`config.mk`:
```
export PLATFORM = asap7
export DESIGN_NAME = cmd_parse
export DESIGN_NICKNAME = d
export VERILOG_FILES = /design/src/rtl/cmd_parse_pkg.sv /design/src/rtl/crc16_serial.sv /design/src/rtl/cmd_parse.sv
export SDC_FILE = /design/constraint.sdc
export NUM_CORES = 1
export LEC_CHECK = 0
export BUFFER_PORTS_ARGS = -buffer_cell BUFx4_ASAP7_75t_R
export CAP_MARGIN = 20
export CORE_AREA = 0.8 0.8 13.8 16.5
export CORNER = TC
export DETAILED_ROUTE_END_ITERATION = 10
export DIE_AREA = 0 0 14.6 17.3
export HOLD_SLACK_MARGIN = 15.0
export PLACE_DENSITY = 0.88
export SYNTH_ARGS = -nofsm -noshare
export SYNTH_HDL_FRONTEND = slang
export SYNTH_HIERARCHICAL = 1
export SYNTH_MINIMUM_KEEP_SIZE = 0
export SYNTH_SLANG_ARGS = --single-unit
```
`constraint.sdc`:
```
# times in ps, capacitances in fF
create_clock -name DOUB_BLF -period 950 [get_ports DOUB_BLF]
set_input_delay 142.5 -clock DOUB_BLF [delete_from_list [all_inputs] [get_ports DOUB_BLF]]
set_output_delay 142.5 -clock DOUB_BLF [all_outputs]
set_load 5 [all_outputs]
```
`src/rtl/cmd_parse_pkg.sv`:
```
// Shared definitions for the command frame parser: opcodes, per-opcode length table,
// CRC constants and FSM state encoding.
package cmd_parse_pkg;

  localparam logic [7:0]  OP_SORT     = 8'h00;
  localparam logic [7:0]  OP_QUERY    = 8'h01;
  localparam logic [7:0]  OP_READ     = 8'h02;
  localparam logic [7:0]  OP_WRITE    = 8'h03;

  localparam logic [15:0] CRC_PRESET  = 16'hFFFF;
  localparam logic [15:0] CRC_RESIDUE = 16'h1D0F;
  localparam logic [15:0] CRC_POLY    = 16'h1021;

  typedef enum logic [2:0] {
    ST_IDLE,
    ST_HEAD,
    ST_BODY,
    ST_CHECK,
    ST_REPORT
  } state_t;

  typedef struct packed {
    logic       known;
    logic       var_len;
    logic [6:0] len;
    logic       mem;
  } cmd_info_t;

  // For variable-length opcodes, len is the minimum payload size.
  function automatic cmd_info_t cmd_info(input logic [7:0] op);
    cmd_info_t info;
    info = '{known: 1'b0, var_len: 1'b0, len: 7'd0, mem: 1'b0};
    case (op)
      OP_SORT:  info = '{known: 1'b1, var_len: 1'b1, len: 7'd16, mem: 1'b0};
      OP_QUERY: info = '{known: 1'b1, var_len: 1'b0, len: 7'd16, mem: 1'b0};
      OP_READ:  info = '{known: 1'b1, var_len: 1'b0, len: 7'd32, mem: 1'b1};
      OP_WRITE: info = '{known: 1'b1, var_len: 1'b0, len: 7'd48, mem: 1'b1};
      default:  ;
    endcase
    return info;
  endfunction

endpackage

```
`src/rtl/crc16_serial.sv`:
```
// Bit-serial CRC-16/CCITT (poly 0x1021), MSB first. init presets the register and,
// when bit_vld is also high, folds that bit in on the same cycle.
module crc16_serial
  import cmd_parse_pkg::*;
(
  input  logic        clk,
  input  logic        rst,
  input  logic        init,
  input  logic        bit_vld,
  input  logic        bit_data,
  output logic [15:0] crc
);

  function automatic logic [15:0] crc_step(input logic [15:0] c, input logic b);
    return {c[14:0], 1'b0} ^ ((c[15] ^ b) ? CRC_POLY : 16'h0000);
  endfunction

  always_ff @(posedge clk or posedge rst) begin
    if (rst) begin
      crc <= 16'h0000;
    end else if (init) begin
      crc <= bit_vld ? crc_step(CRC_PRESET, bit_data) : CRC_PRESET;
    end else if (bit_vld) begin
      crc <= crc_step(crc, bit_data);
    end
  end

endmodule

```
`src/rtl/cmd_parse.sv`:
```
// Command frame parser: head / payload / CRC-16 assembly and frame check.
// Define CMD_CRC_CHECK_EN to include the CRC residue check.
//   state     | meaning
//   ST_IDLE   | waiting for the first bit of a frame
//   ST_HEAD   | shifting in the 8-bit opcode
//   ST_BODY   | shifting payload + CRC field
//   ST_CHECK  | one-cycle frame evaluation
//   ST_REPORT | result pulse is on the outputs
module cmd_parse
  import cmd_parse_pkg::*;
#(
  parameter int PAYLOAD_W = 64
) (
  input  logic                 DOUB_BLF,
  input  logic                 rst,
  input  logic                 dec_en,
  input  logic                 bit_vld,
  input  logic                 bit_data,
  input  logic                 frame_end,
  output logic                 new_cmd,
  output logic [7:0]           cmd_head,
  output logic [PAYLOAD_W-1:0] cmd_param,
  output logic [6:0]           param_len,
  output logic                 parse_done,
  output logic                 parse_err,
  output logic                 parse_iereq
);

  localparam int BODY_W = PAYLOAD_W + 16;

  state_t              r_state;
  logic [6:0]          r_head_sr;
  logic [2:0]          r_hcnt;
  logic [BODY_W-1:0]   r_body;
  logic [7:0]          r_bcnt;
  logic                r_ovf;

  cmd_info_t           w_info;
  logic [7:0]          w_need;
  logic                w_len_ok;
  logic                w_crc_ok;
  logic                w_pass;

`ifdef CMD_CRC_CHECK_EN
  logic [15:0] w_crc;
  logic        w_crc_init;
  logic        w_crc_vld;

  // Leaving dec_en low holds the CRC at its preset.
  assign w_crc_init = !dec_en || (r_state == ST_IDLE && bit_vld);
  assign w_crc_vld  = dec_en && bit_vld &&
                      (r_state == ST_IDLE || r_state == ST_HEAD || r_state == ST_BODY);

  crc16_serial u_crc (
    .clk      (DOUB_BLF),
    .rst      (rst),
    .init     (w_crc_init),
    .bit_vld  (w_crc_vld),
    .bit_data (bit_data),
    .crc      (w_crc)
  );

  assign w_crc_ok = (w_crc == CRC_RESIDUE);
`else
  assign w_crc_ok = 1'b1;
`endif

  // A frame that ended in HEAD has a body count of 0 and fails the length test.
  assign w_info   = cmd_info(cmd_head);
  assign w_need   = 8'd16 + {1'b0, w_info.len};
  assign w_len_ok = w_info.var_len ? (r_bcnt >= w_need) : (r_bcnt == w_need);
  assign w_pass   = (r_bcnt >= 8'd16) && w_info.known && w_len_ok && !r_ovf && w_crc_ok;

  always_ff @(posedge DOUB_BLF or posedge rst) begin
    if (rst) begin
      r_state     <= ST_IDLE;
      r_head_sr   <= '0;
      r_hcnt      <= '0;
      r_body      <= '0;
      r_bcnt      <= '0;
      r_ovf       <= 1'b0;
      new_cmd     <= 1'b0;
      cmd_head    <= '0;
      cmd_param   <= '0;
      param_len   <= '0;
      parse_done  <= 1'b0;
      parse_err   <= 1'b0;
      parse_iereq <= 1'b0;
    end else begin
      new_cmd     <= 1'b0;
      parse_done  <= 1'b0;
      parse_err   <= 1'b0;
      parse_iereq <= 1'b0;
      if (!dec_en) begin
        r_state <= ST_IDLE;
        r_hcnt  <= '0;
        r_bcnt  <= '0;
        r_ovf   <= 1'b0;
      end else begin
        case (r_state)
          ST_IDLE: begin
            if (bit_vld) begin
              r_state   <= ST_HEAD;
              r_head_sr <= {6'd0, bit_data};
              r_hcnt    <= 3'd1;
              r_body    <= '0;
              r_bcnt    <= '0;
              r_ovf     <= 1'b0;
              new_cmd   <= 1'b1;
            end
          end
          ST_HEAD: begin
            if (bit_vld) begin
              r_head_sr <= {r_head_sr[5:0], bit_data};
              r_hcnt    <= r_hcnt + 3'd1;
              if (r_hcnt == 3'd7) begin
                cmd_head <= {r_head_sr, bit_data};
                r_state  <= ST_BODY;
              end
            end
            if (frame_end) r_state <= ST_CHECK;
          end
          ST_BODY: begin
            if (bit_vld) begin
              r_body <= {r_body[BODY_W-2:0], bit_data};
              if (r_bcnt != 8'hFF) r_bcnt <= r_bcnt + 8'd1;
              if (r_bcnt >= 8'(BODY_W)) r_ovf <= 1'b1;
            end
            if (frame_end) r_state <= ST_CHECK;
          end
          ST_CHECK: begin
            if (w_pass) begin
              cmd_param   <= r_body[BODY_W-1:16];
              param_len   <= 7'(r_bcnt - 8'd16);
              parse_done  <= 1'b1;
              parse_iereq <= w_info.mem;
            end else begin
              parse_err   <= 1'b1;
            end
            r_state <= ST_REPORT;
          end
          ST_REPORT: r_state <= ST_IDLE;
          default:   r_state <= ST_IDLE;
        endcase
      end
    end
  end

endmodule
```
# [Word-level counts from Yosys, hierarchy flattened]
# Index checks and enable logic that the tools add are counted.
[word_totals] register_bits=185 input_bits=6
[op_classes] n_addsub=4 magnitude_cmp=3 eq_ne=22 mux=40 n_reduce_logical=16
[ops] op="80-bit 2-to-1 mux" n=2
[ops] op="80-bit one-hot mux with 2 select lines" n=1
[ops] op="10-bit one-hot mux with 4 select lines" n=1
[ops] op="8-bit 2-to-1 mux" n=4
[ops] op="3-bit 2-to-1 mux" n=8
[ops] op="4-bit AND reduction" n=6
[ops] op="3-bit inequality test (second input constant)" n=6
[ops] op="1-bit 2-to-1 mux" n=17
[ops] op="8-bit by 2-bit equality test with 1-bit output (second input constant)" n=2
[ops] op="8-bit one-hot mux with 2 select lines" n=1
[ops] op="7-bit 2-to-1 mux" n=2
[ops] op="7-bit one-hot mux with 2 select lines" n=1
[ops] op="3-bit one-hot mux with 4 select lines" n=1
[ops] op="5-bit by 7-bit adder with 8-bit output (first input constant)" n=1
[ops] op="8-bit by 1-bit adder with 8-bit output (second input constant)" n=1
[ops] op="8-bit by 1-bit equality test with 1-bit output (second input constant)" n=1
[ops] op="8-bit equality test" n=1
[ops] op="8-bit by 5-bit >= comparator with 1-bit output (second input constant)" n=1
[ops] op="8-bit by 7-bit >= comparator with 1-bit output (second input constant)" n=1
[ops] op="8-bit >= comparator" n=1
[ops] op="8-bit logical NOT" n=1
[ops] op="4-bit inequality test (second input constant)" n=2
[ops] op="8-bit inequality test (second input constant)" n=1
[ops] op="7-bit by 5-bit subtractor with 7-bit output (second input constant)" n=1
[ops] op="13 further kinds" n=21

# [Longest topological paths before layout]
# Gate-level depths: netlist of run 1.
[depth] word_depth=10 mapped_depth=8 ltp_nobuf=5

# [Worst setup path before layout of run 1]
# OpenSTA, ideal clock, no wires.
[synth_path] path_kind="input port to flip-flop" start="input port dec_en" end="register cmd_head[1]" setup_time_ps=19.0 arrival_time_ps=320.4 t_required_ps=931.0 path_slack_ps=610.6 stages=6 path_buffers=2 cell_sequence="AND2x2 -> AND2x2 -> AND4x1 -> BUFx2 -> BUFx3 -> OA21x2"
[synth_between] elab_chain_cells=1
[synth_rtl] item="start, declared" line="cmd_parse.sv:16" source="input logic dec_en,"
[synth_rtl] item="4-bit AND reduction (no source line)"
[synth_rtl] item="end signal, assigned" line="cmd_parse.sv:117" source="cmd_head <= {r_head_sr, bit_data};"
[synth_rtl] item="end, declared" line="cmd_parse.sv:21" source="output logic [7:0] cmd_head,"
# No other way between the ends.
# A chain may end at the register's enable or synchronous reset.

# [Final worst setup path of run 1]
[layout_path] start="register r_state[0]" end="register cmd_param[40]"
[layout_between] elab_chain_cells=2
[layout_rtl] item="start, declared" line="cmd_parse.sv:31" source="state_t r_state;"
[layout_rtl] item="start signal, assigned" line="cmd_parse.sv:76" source="r_state <= ST_IDLE;"
[layout_rtl] item="start signal, assigned" line="cmd_parse.sv:95" source="r_state <= ST_IDLE;"
[layout_rtl] item="start signal, assigned" line="cmd_parse.sv:103" source="r_state <= ST_HEAD;"
[layout_rtl] item="3-bit by 2-bit equality test with 1-bit output" line="cmd_parse.sv:100" source="case (r_state)"
[layout_rtl] item="3-bit AND reduction (no source line)"
[layout_rtl] item="end signal, assigned" line="cmd_parse.sv:133" source="cmd_param <= r_body[BODY_W-1:16];"
[layout_rtl] item="end, declared" line="cmd_parse.sv:22" source="output logic [PAYLOAD_W-1:0] cmd_param,"
# No other way between the ends.

==> results of run 1 <==
## cell type report
class / count / share of cell area (%)
flip-flops and latches: 185 / 48.6
clock buffers: 21 / 2.79
clock inverters: 11 / 1.00
well taps: 116 / 2.34
tie cells: 185 / 5.61
repair buffers: 95 / 6.69
inverters: 101 / 3.11
multi-input cells: 426 / 29.8
## registers in the layout (all words and copies together) (netlist names)
| signal | cells |
|---|---|
| cmd_head | 8 |
| cmd_param | 64 |
| new_cmd | 1 |
| param_len | 7 |
| parse_done | 1 |
| parse_err | 1 |
| parse_iereq | 1 |
| r_bcnt | 8 |
| r_body | 80 |
| r_hcnt | 3 |
| r_head_sr | 7 |
| r_ovf | 1 |
| r_state | 3 |
## power by group through the flow
stage / clock network [W] / logic [W] / registers [W]
after floorplan: 0 / 0.0000338 / 0.000164
after global placement: 0 / 0.0000360 / 0.000164
after detailed placement: 0 / 0.0000362 / 0.000164
after CTS: 0.000182 / 0.0000362 / 0.000160
after global routing: 0.000189 / 0.0000388 / 0.000160
final: 0.000181 / 0.0000368 / 0.000160
## per-stage QoR
stage | area, µm² | hold slack [ps] | power, W
after floorplan | 130 | 53.9 | 0.000198
after global routing | 144 | 57.3 | 0.000387
after detailed placement | 139 | 55.5 | 0.000200
after global placement | 139 | 55.3 | 0.000200
after CTS | 144 | 55.0 | 0.000378
final | 144 | 54.6 | 0.000378
## cell usage after synthesis (7+ instances only)
master,count,share of area [%]
AO21x1,22,1.6
AND2x2,9,0.64
OA21x2,15,1.3
OR3x1,89,6.4
NAND2x1,14,1.0
AND3x1,81,5.8
BUFx2,39,2.3
BUFx3,7,0.50
AOI21x1,74,7.1
BUFx6f,8,0.95
INVx1,99,3.5
DFFASRHQNx1,185,57
OAI21x1,86,8.2
## per-layer routing
layer | track usage (%) | share of wire (%) | vias up
M2 | 22.7 | 33 | 4403
M3 | 22.1 | 55 | 537
M1 | - | - | 2875
M5 | 2.99 | 2.9 | 0
M7 | 0 | 0 | -
M4 | 2.54 | 9.4 | 75
M6 | 0 | 0 | 0
## final timing paths
kind                                        startpoint  slack [ps]                   endpoint  cells past startpoint
worst max-delay path            r_state[0]$_DFFE_PP0P_         388  cmd_param[40]$_DFFE_PP0P_                      7
min in group asynchronous                          rst          85  cmd_param[13]$_DFFE_PP0P_                      2
worst max register to register  r_state[0]$_DFFE_PP0P_         388  cmd_param[40]$_DFFE_PP0P_                      7
max in group asynchronous                          rst         686     r_body[72]$_DFFE_PP0P_                      3
worst min-delay path            r_body[11]$_DFFE_PP0P_          55     r_body[11]$_DFFE_PP0P_                      1
worst min register to register  r_body[11]$_DFFE_PP0P_          55     r_body[11]$_DFFE_PP0P_                      1
## worst max-delay path: stages (launching register included)
cell,delay [ps]
DFFASRHQNx1,96
INVx2,35
AND4x1,47
OA211x2,32
BUFx3,64
NAND2x2,122
BUFx3,85
AOI21x1,24
## cells by family (layout without fill, tap and decap cells)
family,after synthesis,count (layout),synth area share (%)
AND/OR/NAND/NOR,219,219,16.0
flip-flops,185,185,57.3
other,1,185,0.0357
AO/OA/AOI/OAI,205,205,18.9
buffers and inverters,156,228,7.50
XOR/XNOR,2,2,0.262
==> results by group, run 1 <==
STA
  – Setup TNS: 0 ps
  – Final Critical Period: 562 ps
  – Final period utilization: 59.1%
  – PnR worst setup slack: 388 ps
  – Layout Skew: 5.90 ps
  – Worst-margin pin slew: 270 ps
  – Fmax: 1780 MHz
  – Unrepaired setup endpoints after global routing: no
  – Hold Fails Final Rpt: 0
  – Final Setup Violations: 0
  – Slew Viols, Final: 0
  – Max transition margin: 15.6%

Floorplanning
  – Die Ht: between 15 and 20 µm
  – Rows: 58
  – Initial core utilization: 60.3%
  – IO Pins: 89
  – Core area: 203 µm²
  – Die area: 253 µm²
  – Die width: 14.6 µm

Drt
  – DR pass1 iterations: 4
  – Vias post-DR: 7890
  – Iter 0 DRT Violations: 268
  – M3 wire len: between 1000 and 1500 µm
  – Wl on M2: 661 µm
  – DRC: 0
  – Routed wl M4: ~190 µm
  – Final WL: roughly 2000 µm
  – Final ANT Viol Nets: 0
  – Vias per inst: 6.92
  – WL/cell: 1.78 µm

Clocking
  – Hold buffer count at CTS: 0
  – Reg clk slew, reported paths: 18 ps
  – CTS buffer count: 17
  – CTS sink cnt: 185
  – Post-CTS setup buffers: 0
  – CTS tree: built
  – Clk root buf: BUFx4
  – Clk Latency, worst-skew pair: 85 ps
  – H-tree levels: 4
  – CTS max path bufs: 2
  – Post-cts resize count: 0

Worst setup path
  – Crit-path max FO: 72
  – Worst EP required: 1012 ps
  – CP Class: flip-flop to flip-flop
  – Worst setup EP type: flip-flop
  – Critical Path Start Type: flip-flop
  – Worst EP arrival: 624 ps

Power and ir drop
  – Leak: between 100 and 150 nW
  – Combinational share of power: 9.7%
  – Flop pwr share: 42.3%
  – Power per Cell Area: approximately 2600 mW/mm²
  – Psw: roughly 0.00012 W
  – Internal: 0.000257 W
  – Max VDD drop: between 1 and 1.5 mV
  – Clock Power Share: 47.9%
  – Sw frac: 31.8%

Place
  – Port buffer count: 88
  – Hpwl dp: 1340 µm
  – Cells after DPL: 1108
  – Final GP Congestion: 0.561
  – Pre-CTS setup slack: about 350 ps

Cells and area
  – Non-filler cells in the finished layout: roughly 1.1k
  – Layout fillers: 929
  – Register area: approximately 70 µm²
  – Nets: 1017
  – Share of layout cells above drive strength 1: ~16%
  – Multi-input gate area: 43.0 µm²
  – Area Overhead vs Synth: 17.9%
  – Antenna diodes: 0
  – Commonest cells after routing, fill and taps aside: 185 x DFFASRHQNx1, 185 x TIEHIx1, 98 x INVx1, 89 x OR3x1, 89 x BUFx4
  – Post-Route Utilization: between 70% and 80%

GRT
  – GRT overflow: 0
  – Number of global-route vias before repair: 7315
  – Largest net degree at the start of global routing: 123
  – First-pass GRT wire length: 3430 µm
  – Gr usage total: 10.2%

Logic synthesis
  – Synth async-reset ratio: 100%
  – Yosys synthesis warning count: 32
  – Syn Area/Cell: 0.159 µm²
  – Sequential element share of the synthesized area: about 57%
  – Primary FF master, synth: DFFASRHQNx1
  – Synth unique cells: 31
  – #FFs+latches synth: 185
  – Syn Std Cell Area: roughly 120 µm²
  – Synth Instances: 768

Run status
  – Result of the run: finished clean

Worst hold path
  – Hold Crit Class: flip-flop to flip-flop

Flow run
  – Max Cap Viol: 0
(Power assumes the default switching activity.)
==> inputs of run 2 (changes only) <==
--- a/config.mk
+++ b/config.mk
@@ -7,12 +7,12 @@
 export LEC_CHECK = 0
 export BUFFER_PORTS_ARGS = -buffer_cell BUFx4_ASAP7_75t_R
 export CAP_MARGIN = 20
-export CORE_AREA = 0.8 0.8 13.8 16.5
+export CORE_AREA = 0.8 0.8 14 16.8
 export CORNER = TC
 export DETAILED_ROUTE_END_ITERATION = 10
-export DIE_AREA = 0 0 14.6 17.3
+export DIE_AREA = 0 0 14.8 17.6
 export HOLD_SLACK_MARGIN = 15.0
-export PLACE_DENSITY = 0.88
+export PLACE_DENSITY = 0.86
 export SYNTH_ARGS = -nofsm -noshare
 export SYNTH_HDL_FRONTEND = slang
 export SYNTH_HIERARCHICAL = 1
==> constraint.sdc (replaced) <==
# times in ps, capacitances in fF
create_clock -name DOUB_BLF -period 550 [get_ports DOUB_BLF]
set_input_delay 82.5 -clock DOUB_BLF [delete_from_list [all_inputs] [get_ports DOUB_BLF]]
set_output_delay 82.5 -clock DOUB_BLF [all_outputs]
set_load 5 [all_outputs]
==> run 2 against run 1 <==
Sequential power up 72%. Clock skew fell by 0.11 ps. Routed wire length shrank 0.54%. Via count down 1.1%. Core utilization fell by 2.2 points. Fmax up 44%. Non-clock buffer count increased by 3. Sequential share of layout area is 0.088 points lower. First-iteration DRC count rose by 14%. Critical endpoint is now param_len[4]$_DFFE_PP0P_. Highest routed layer unchanged.
==> results by group, run 2 (synthesis results as in run 1) <==
Power and ir drop
  – Leak: 120 nW (+1.1%)
  – Power per Cell Area: 4550 mW/mm² (+74%)
  – Max VDD drop: 1.87 mV (+63%)

STA
  – Final Critical Period: 391 ps (-171 ps)
  – Unrepaired setup endpoints after global routing: no
  – Hold Fails Final Rpt: 0 (unchanged)
  – Slew Viols, Final: 0 (unchanged)
  – Final Setup Violations: 0 (unchanged)
  – Fin Hold WS: 30.9 ps (-23.7 ps)
  – PnR worst setup slack: 159 ps (-229 ps)
  – Fmax: 2560 MHz (+44%)
  – Setup TNS: 0 ps (unchanged)
  – Max transition margin: 15.9% (+0.33 points)
  – Worst-margin pin slew: 269 ps (-1.05 ps)
  – Final period utilization: 71.0% (+12 points)
  – Layout Skew: 5.79 ps (-0.110 ps)

Clocking
  – Hold buffer count at CTS: 0 (unchanged)
  – Clk root buf: BUFx4
  – CTS tree: built
  – CTS buffer count: 17 (unchanged)
  – Post-cts resize count: 0 (unchanged)
  – CTS max path bufs: 2 (unchanged)
  – Post-CTS setup buffers: 0 (unchanged)
  – CTS sink cnt: 185 (unchanged)
  – H-tree levels: 4 (unchanged)
  – Clk Latency, worst-skew pair: 85 ps (about the same)
  – Reg clk slew, reported paths: 16 ps (-2 ps)

Cells and area
  – Commonest cells after routing, fill and taps aside: 185 x DFFASRHQNx1, 185 x TIEHIx1, 98 x INVx1, 89 x OR3x1, 89 x BUFx4
  – Nets: 1020 (+0.29%)
  – Max FFs per register: 80 (unchanged)
  – Largest regs: r_body x80, cmd_param x64
  – Area Overhead vs Synth: 18.1%
  – Largest Register: r_body
  – Share of layout cells above drive strength 1: 16.5% (+0.24 points)
  – Antenna diodes: 0 (unchanged)
  – Post-Route Utilization: 68.9% (-2.2 points)

Floorplanning
  – Core area: 210 µm² (+3.4%)
  – Die area: 260 µm² (+3.1%)
  – Die width: 14.8 µm (+1.4%)
  – Initial core utilization: 58.3% (-2.0 points)
  – Rows: 59 (+1.7%)
  – IO Pins: 89 (unchanged)
  – Die Ht: 17.6 µm (+1.7%)

GRT
  – Gr usage total: 9.99% (-0.24 points)
  – GRT overflow: 0 (unchanged)
  – Number of global-route vias before repair: 7218 (-1.3%)
  – First-pass GRT wire length: 3400 µm (-0.79%)
  – Largest net degree at the start of global routing: 125 (+1.6%)

Place
  – Pre-CTS setup slack: 172 ps (-177 ps)
  – Hpwl dp: 1340 µm (-0.37%)
  – Final GP Congestion: 0.546 (-2.7%)
  – Port buffer count: 88 (unchanged)

Worst setup path
  – Worst EP required: 614 ps (-398 ps)
  – Worst EP arrival: 455 ps (-169 ps)
  – Worst setup EP type: flip-flop
  – Crit-path max FO: 71 (-1.4%)
  – CP Class: flip-flop to flip-flop
  – Critical Path Start Type: flip-flop

Drt
  – Vias per inst: 6.82 (-1.5%)
  – Final ANT Viol Nets: 0 (unchanged)
  – Vias post-DR: 7807 (-1.1%)
  – Final WL: 2020 µm (-0.54%)
  – WL/cell: 1.76 µm (-0.98%)
  – DR pass1 iterations: 4 (unchanged)
  – DRC: 0 (unchanged)
  – Iter 0 DRT Violations: 305 (+14%)

Run status
  – Result of the run: finished clean

Worst hold path
  – Hold Crit Class: input pin to flip-flop

Flow run
  – Max Cap Viol: 0 (unchanged)
[run 2: cell types whose count changed in the layout (fill, tap and decap cells not counted), sizes merged]
cell / delta
CKINVDC: -2
INV: -2
BUF: +7
[run 2: path summary, 6_finish.rpt]
| path | from | endpoint | slack [ps] | cells after the start |
|---|---|---|---|---|
| setup reg to reg | r_state[0]$_DFFE_PP0P_ | param_len[4]$_DFFE_PP0P_ | 159 | 6 |
| setup / recovery | r_state[0]$_DFFE_PP0P_ | param_len[4]$_DFFE_PP0P_ | 159 | 6 |
| hold / removal | bit_data | r_head_sr[0]$_DFFE_PP0P_ | 31 | 2 |
| max in group asynchronous | rst | cmd_param[52]$_DFFE_PP0P_ | 337 | 3 |
| min in group asynchronous | rst | cmd_param[18]$_DFFE_PP0P_ | 42 | 2 |
| hold reg to reg | r_body[15]$_DFFE_PP0P_ | r_body[15]$_DFFE_PP0P_ | 55 | 1 |
[run 2: per-layer routing]
layer  up-vias  part of all wire [%]  GRT usage [%]  wire length, µm
M1        2881                     -              -                -
M2        4370                    33           22.4              658
M3         484                    55           21.3             1110
M4          72                   9.4           2.43              190
M5           0                   3.1           2.98               62
M6           0                     0              0                0
M7           -                     0              0                0
[run 2: layout make-up]
cell class                      count  area (µm²)
Multi-Input combinational cell    426        43.0
Inverter                          101        4.51
Tap cell                          118        3.44
Timing Repair Buffer               98        10.1
Clock inverter                      7       0.671
Clock buffer                       25        4.55
Fill cell                        1003        65.4
Sequential cell                   185        70.1
Tie cell                          185        8.09
[run 2: critical path: stages, from the launching register on]
cell and delay, ps:
DFFASRHQNx1 95, INVx2 35, AND4x1 46, OA211x2 38
BUFx3 74, AO21x1 39, OA21x2 22
[run 2: power breakdown]
part           leakage [nW]  total (W)  internal, W  switching [W]
Sequential             30.7   0.000276     0.000271     0.00000549
Clock                  7.45   0.000318     0.000174       0.000144
Combinational          82.1  0.0000638    0.0000137      0.0000500
Total                   120   0.000658     0.000458       0.000199
[run 2: per-stage QoR]
| step | cells | total power, W | instance area, µm² |
|---|---|---|---|
| 6_report | 1145 | 0.000658 | 145 |
| 3_3_place_gp | 1113 | 0.000346 | 139 |
| 4_1_cts | 1145 | 0.000659 | 145 |
| 3_5_place_dp | 1113 | 0.000346 | 139 |
| 5_1_grt | 1145 | 0.000675 | 145 |
| 2_1_floorplan | 952 | 0.000341 | 130 |
==> inputs of run 3 (changes only) <==
--- a/config.mk
+++ b/config.mk
@@ -7,12 +7,12 @@
 export LEC_CHECK = 0
 export BUFFER_PORTS_ARGS = -buffer_cell BUFx4_ASAP7_75t_R
 export CAP_MARGIN = 20
-export CORE_AREA = 0.8 0.8 14 16.8
+export CORE_AREA = 0.8 0.8 14.7 17.6
 export CORNER = TC
 export DETAILED_ROUTE_END_ITERATION = 10
-export DIE_AREA = 0 0 14.8 17.6
+export DIE_AREA = 0 0 15.5 18.4
 export HOLD_SLACK_MARGIN = 15.0
-export PLACE_DENSITY = 0.86
+export PLACE_DENSITY = 0.82
 export SYNTH_ARGS = -nofsm -noshare
 export SYNTH_HDL_FRONTEND = slang
 export SYNTH_HIERARCHICAL = 1
==> constraint.sdc (replaced) <==
# times in ps, capacitances in fF
create_clock -name DOUB_BLF -period 310 [get_ports DOUB_BLF]
set_input_delay 46.5 -clock DOUB_BLF [delete_from_list [all_inputs] [get_ports DOUB_BLF]]
set_output_delay 46.5 -clock DOUB_BLF [all_outputs]
set_load 5 [all_outputs]
==> run 3 against run 2 <==
The run now ends with setup timing unresolved. Hold slack got worse by 22 ps. Total power rose by 78%. Die area increased by 9.5%. Largest cell class unchanged. Critical path type unchanged.
==> results by group, run 3 (synthesis results as in run 1) <==
STA
  – Final Setup Violations: 30 (+30)
  – Slew Viols, Final: 0 (unchanged)
  – Layout Skew: 6.33 ps (+0.544 ps)
  – Max transition margin: 47.8% (+32 points)
  – Hold Fails Final Rpt: 0 (unchanged)
  – Unrepaired setup endpoints after global routing: no
  – Final period utilization: 104% (+33 points)
  – PnR worst setup slack: -11.4 ps (-171 ps)
  – Final Critical Period: 321 ps (-69.3 ps)
  – Worst-margin pin slew: 167 ps (-102 ps)
  – Fmax: 3110 MHz (+22%)

GRT
  – Gr usage total: 9.22% (-0.76 points)
  – GRT overflow: 0 (unchanged)
  – Largest net degree at the start of global routing: 81 (-35%)
  – Number of global-route vias before repair: 7343 (+1.7%)
  – First-pass GRT wire length: 3490 µm (+2.5%)

Cells and area
  – Antenna diodes: 0 (unchanged)
  – Largest Register: r_body
  – Nets: 1048 (+2.7%)
  – Layout fillers: 1166 (+16%)
  – Share of layout cells above drive strength 1: 18.7% (+2.2 points)
  – Max FFs per register: 80 (unchanged)
  – Commonest cells after routing, fill and taps aside: 185 x DFFASRHQNx1, 185 x TIEHIx1, 98 x INVx1, 89 x OR3x1, 89 x BUFx4
  – Area Overhead vs Synth: 20.9%
  – Largest regs: r_body x80, cmd_param x64
  – Multi-input gate area: 43.1 µm² (+0.14%)
  – Register area: 70.1 µm² (unchanged)
  – Post-Route Utilization: 63.7% (-5.2 points)

Drt
  – Iter 0 DRT Violations: 273 (-10%)
  – WL/cell: 1.76 µm (about the same)
  – Vias per inst: 6.76 (-0.91%)
  – DRC: 0 (unchanged)
  – Final WL: 2080 µm (+2.9%)
  – Vias post-DR: 7966 (+2.0%)
  – DR pass1 iterations: 4 (unchanged)
  – Final ANT Viol Nets: 0 (unchanged)

Floorplanning
  – IO Pins: 89 (unchanged)
  – Core area: 232 µm² (+11%)
  – Die Ht: 18.4 µm (+4.5%)
  – Initial core utilization: 52.7% (-5.6 points)
  – Die area: 285 µm² (+9.5%)
  – Rows: 62 (+5.1%)
  – Die width: 15.5 µm (+4.7%)

Worst setup path
  – Worst R2R Setup Slack: -11 ps (-171 ps)
  – CP startpoint: r_bcnt[7]$_DFFE_PP0P_
  – Reg2reg path depth: 6 (unchanged)
  – Origin of the critical flop-to-flop path: r_bcnt[7]$_DFFE_PP0P_
  – Worst setup EP type: flip-flop
  – Worst EP required: 375 ps (-239 ps)
  – Critical Path Start Type: flip-flop
  – Crit-path max FO: 62 (-13%)
  – Worst EP arrival: 386 ps (-69 ps)
  – CP Class: flip-flop to flip-flop
  – Worst R2R End: cmd_param[54]$_DFFE_PP0P_

Run status
  – Result of the run: finished, violations left
  – Violated checks: setup timing

Power and ir drop
  – Combinational share of power: 10.8% (+1.1 points)
  – Psw: 0.000370 W (+86%)
  – Sw frac: 31.6% (+1.3 points)
  – Max VDD drop: 4.62 mV (+150%)
  – Clock Power Share: 47.5% (-0.8 points)
  – Power per Cell Area: 7910 mW/mm² (+74%)
  – Leak: 126 nW (+4.4%)
  – Flop pwr share: 41.7% (-0.3 points)
  – Internal: 0.000800 W (+75%)
  – Overall Power: 0.00117 W (+78%)

Clocking
  – Reg clk slew, reported paths: 18 ps (+2 ps)
  – CTS max path bufs: 2 (unchanged)
  – CTS sink cnt: 185 (unchanged)
  – H-tree levels: 4 (unchanged)
  – CTS buffer count: 17 (unchanged)
  – Clk Latency, worst-skew pair: 87 ps (+2 ps)
  – Clk root buf: BUFx4
  – Post-CTS setup buffers: 0 (unchanged)
  – CTS tree: built

Place
  – Port buffer count: 88 (unchanged)
  – Final GP Congestion: 0.553 (+1.3%)
  – Hpwl dp: 1450 µm (+8.4%)

Worst hold path
  – Hold Crit Class: input pin to asynchronous set/reset pin

Flow run
  – Max Cap Viol: 0 (unchanged)
-- run 3: metrics by stage --
step	cell area (µm²)	hold slack [ps]	instances	TNS, ps	worst slack [ps]
floorplan	130	53.9	952	0	17.2
finish	148	8.65	1179	-188	-11.4
global route	148	18.1	1179	0	0.411
CTS	148	19.0	1178	0	0.475
global placement	142	55.3	1137	0	8.55
detailed placement	142	55.5	1137	0	6.32
-- run 3: worst max-delay path by stage --
stage	slack (ps)	endpoint	depth (start not counted)
final	-11	cmd_param[54]$_DFFE_PP0P_	6
after CTS	0.5	cmd_head[2]$_DFFE_PP0P_	6
after detailed placement	6	cmd_head[3]$_DFFE_PP0P_	6
after global routing	0.4	cmd_param[62]$_DFFE_PP0P_	6
after global placement	9	cmd_head[6]$_DFFE_PP0P_	6
after floorplan	17	param_len[4]$_DFFE_PP0P_	7
-- run 3: what timing repair did --
item	CTS	global route
endpoints found under the setup margin	0	15
resized for setup	0	2
hold buffers	9	1
hold endpoints to repair	64	1
-- run 3: worst max-delay path, stage by stage (launching register included) --
cell,delay [ps]
DFFASRHQNx1,77
AND5x1,32
AO21x1,25
OA211x2,45
BUFx6f,32
AND3x1,40
AOI21x1,14
-- run 3: routing by layer --
| metal | part of all wire (%) | wire length (µm) | vias to the layer above | track usage, % |
|---|---|---|---|---|
| M1 | - | - | 2937 | - |
| M2 | 34 | 709 | 4498 | 20.3 |
| M3 | 55 | 1140 | 454 | 19.7 |
| M4 | 8.3 | 172 | 77 | 2.57 |
| M5 | 2.5 | 52 | 0 | 2.68 |
| M6 | 0 | 0 | 0 | 0 |
| M7 | 0 | 0 | - | 0 |
-- run 3: power by group through the flow --
stage               Sequential [W]  Combinational (W)  Clock, W
floorplan                 0.000501           0.000103         0
global placement          0.000500           0.000121         0
detailed placement        0.000500           0.000122         0
CTS                       0.000488           0.000124  0.000559
global route              0.000487           0.000134  0.000581
finish                    0.000488           0.000126  0.000556
-- run 3: cell type report --
class / instances / area share (%)
tie: 185 / 5.47
multi-input combinational: 426 / 29.1
clock buffer: 21 / 2.74
inverter: 101 / 3.05
clock inverter: 11 / 0.966
tap: 124 / 2.44
sequential: 185 / 47.4
timing repair buffer: 126 / 8.79
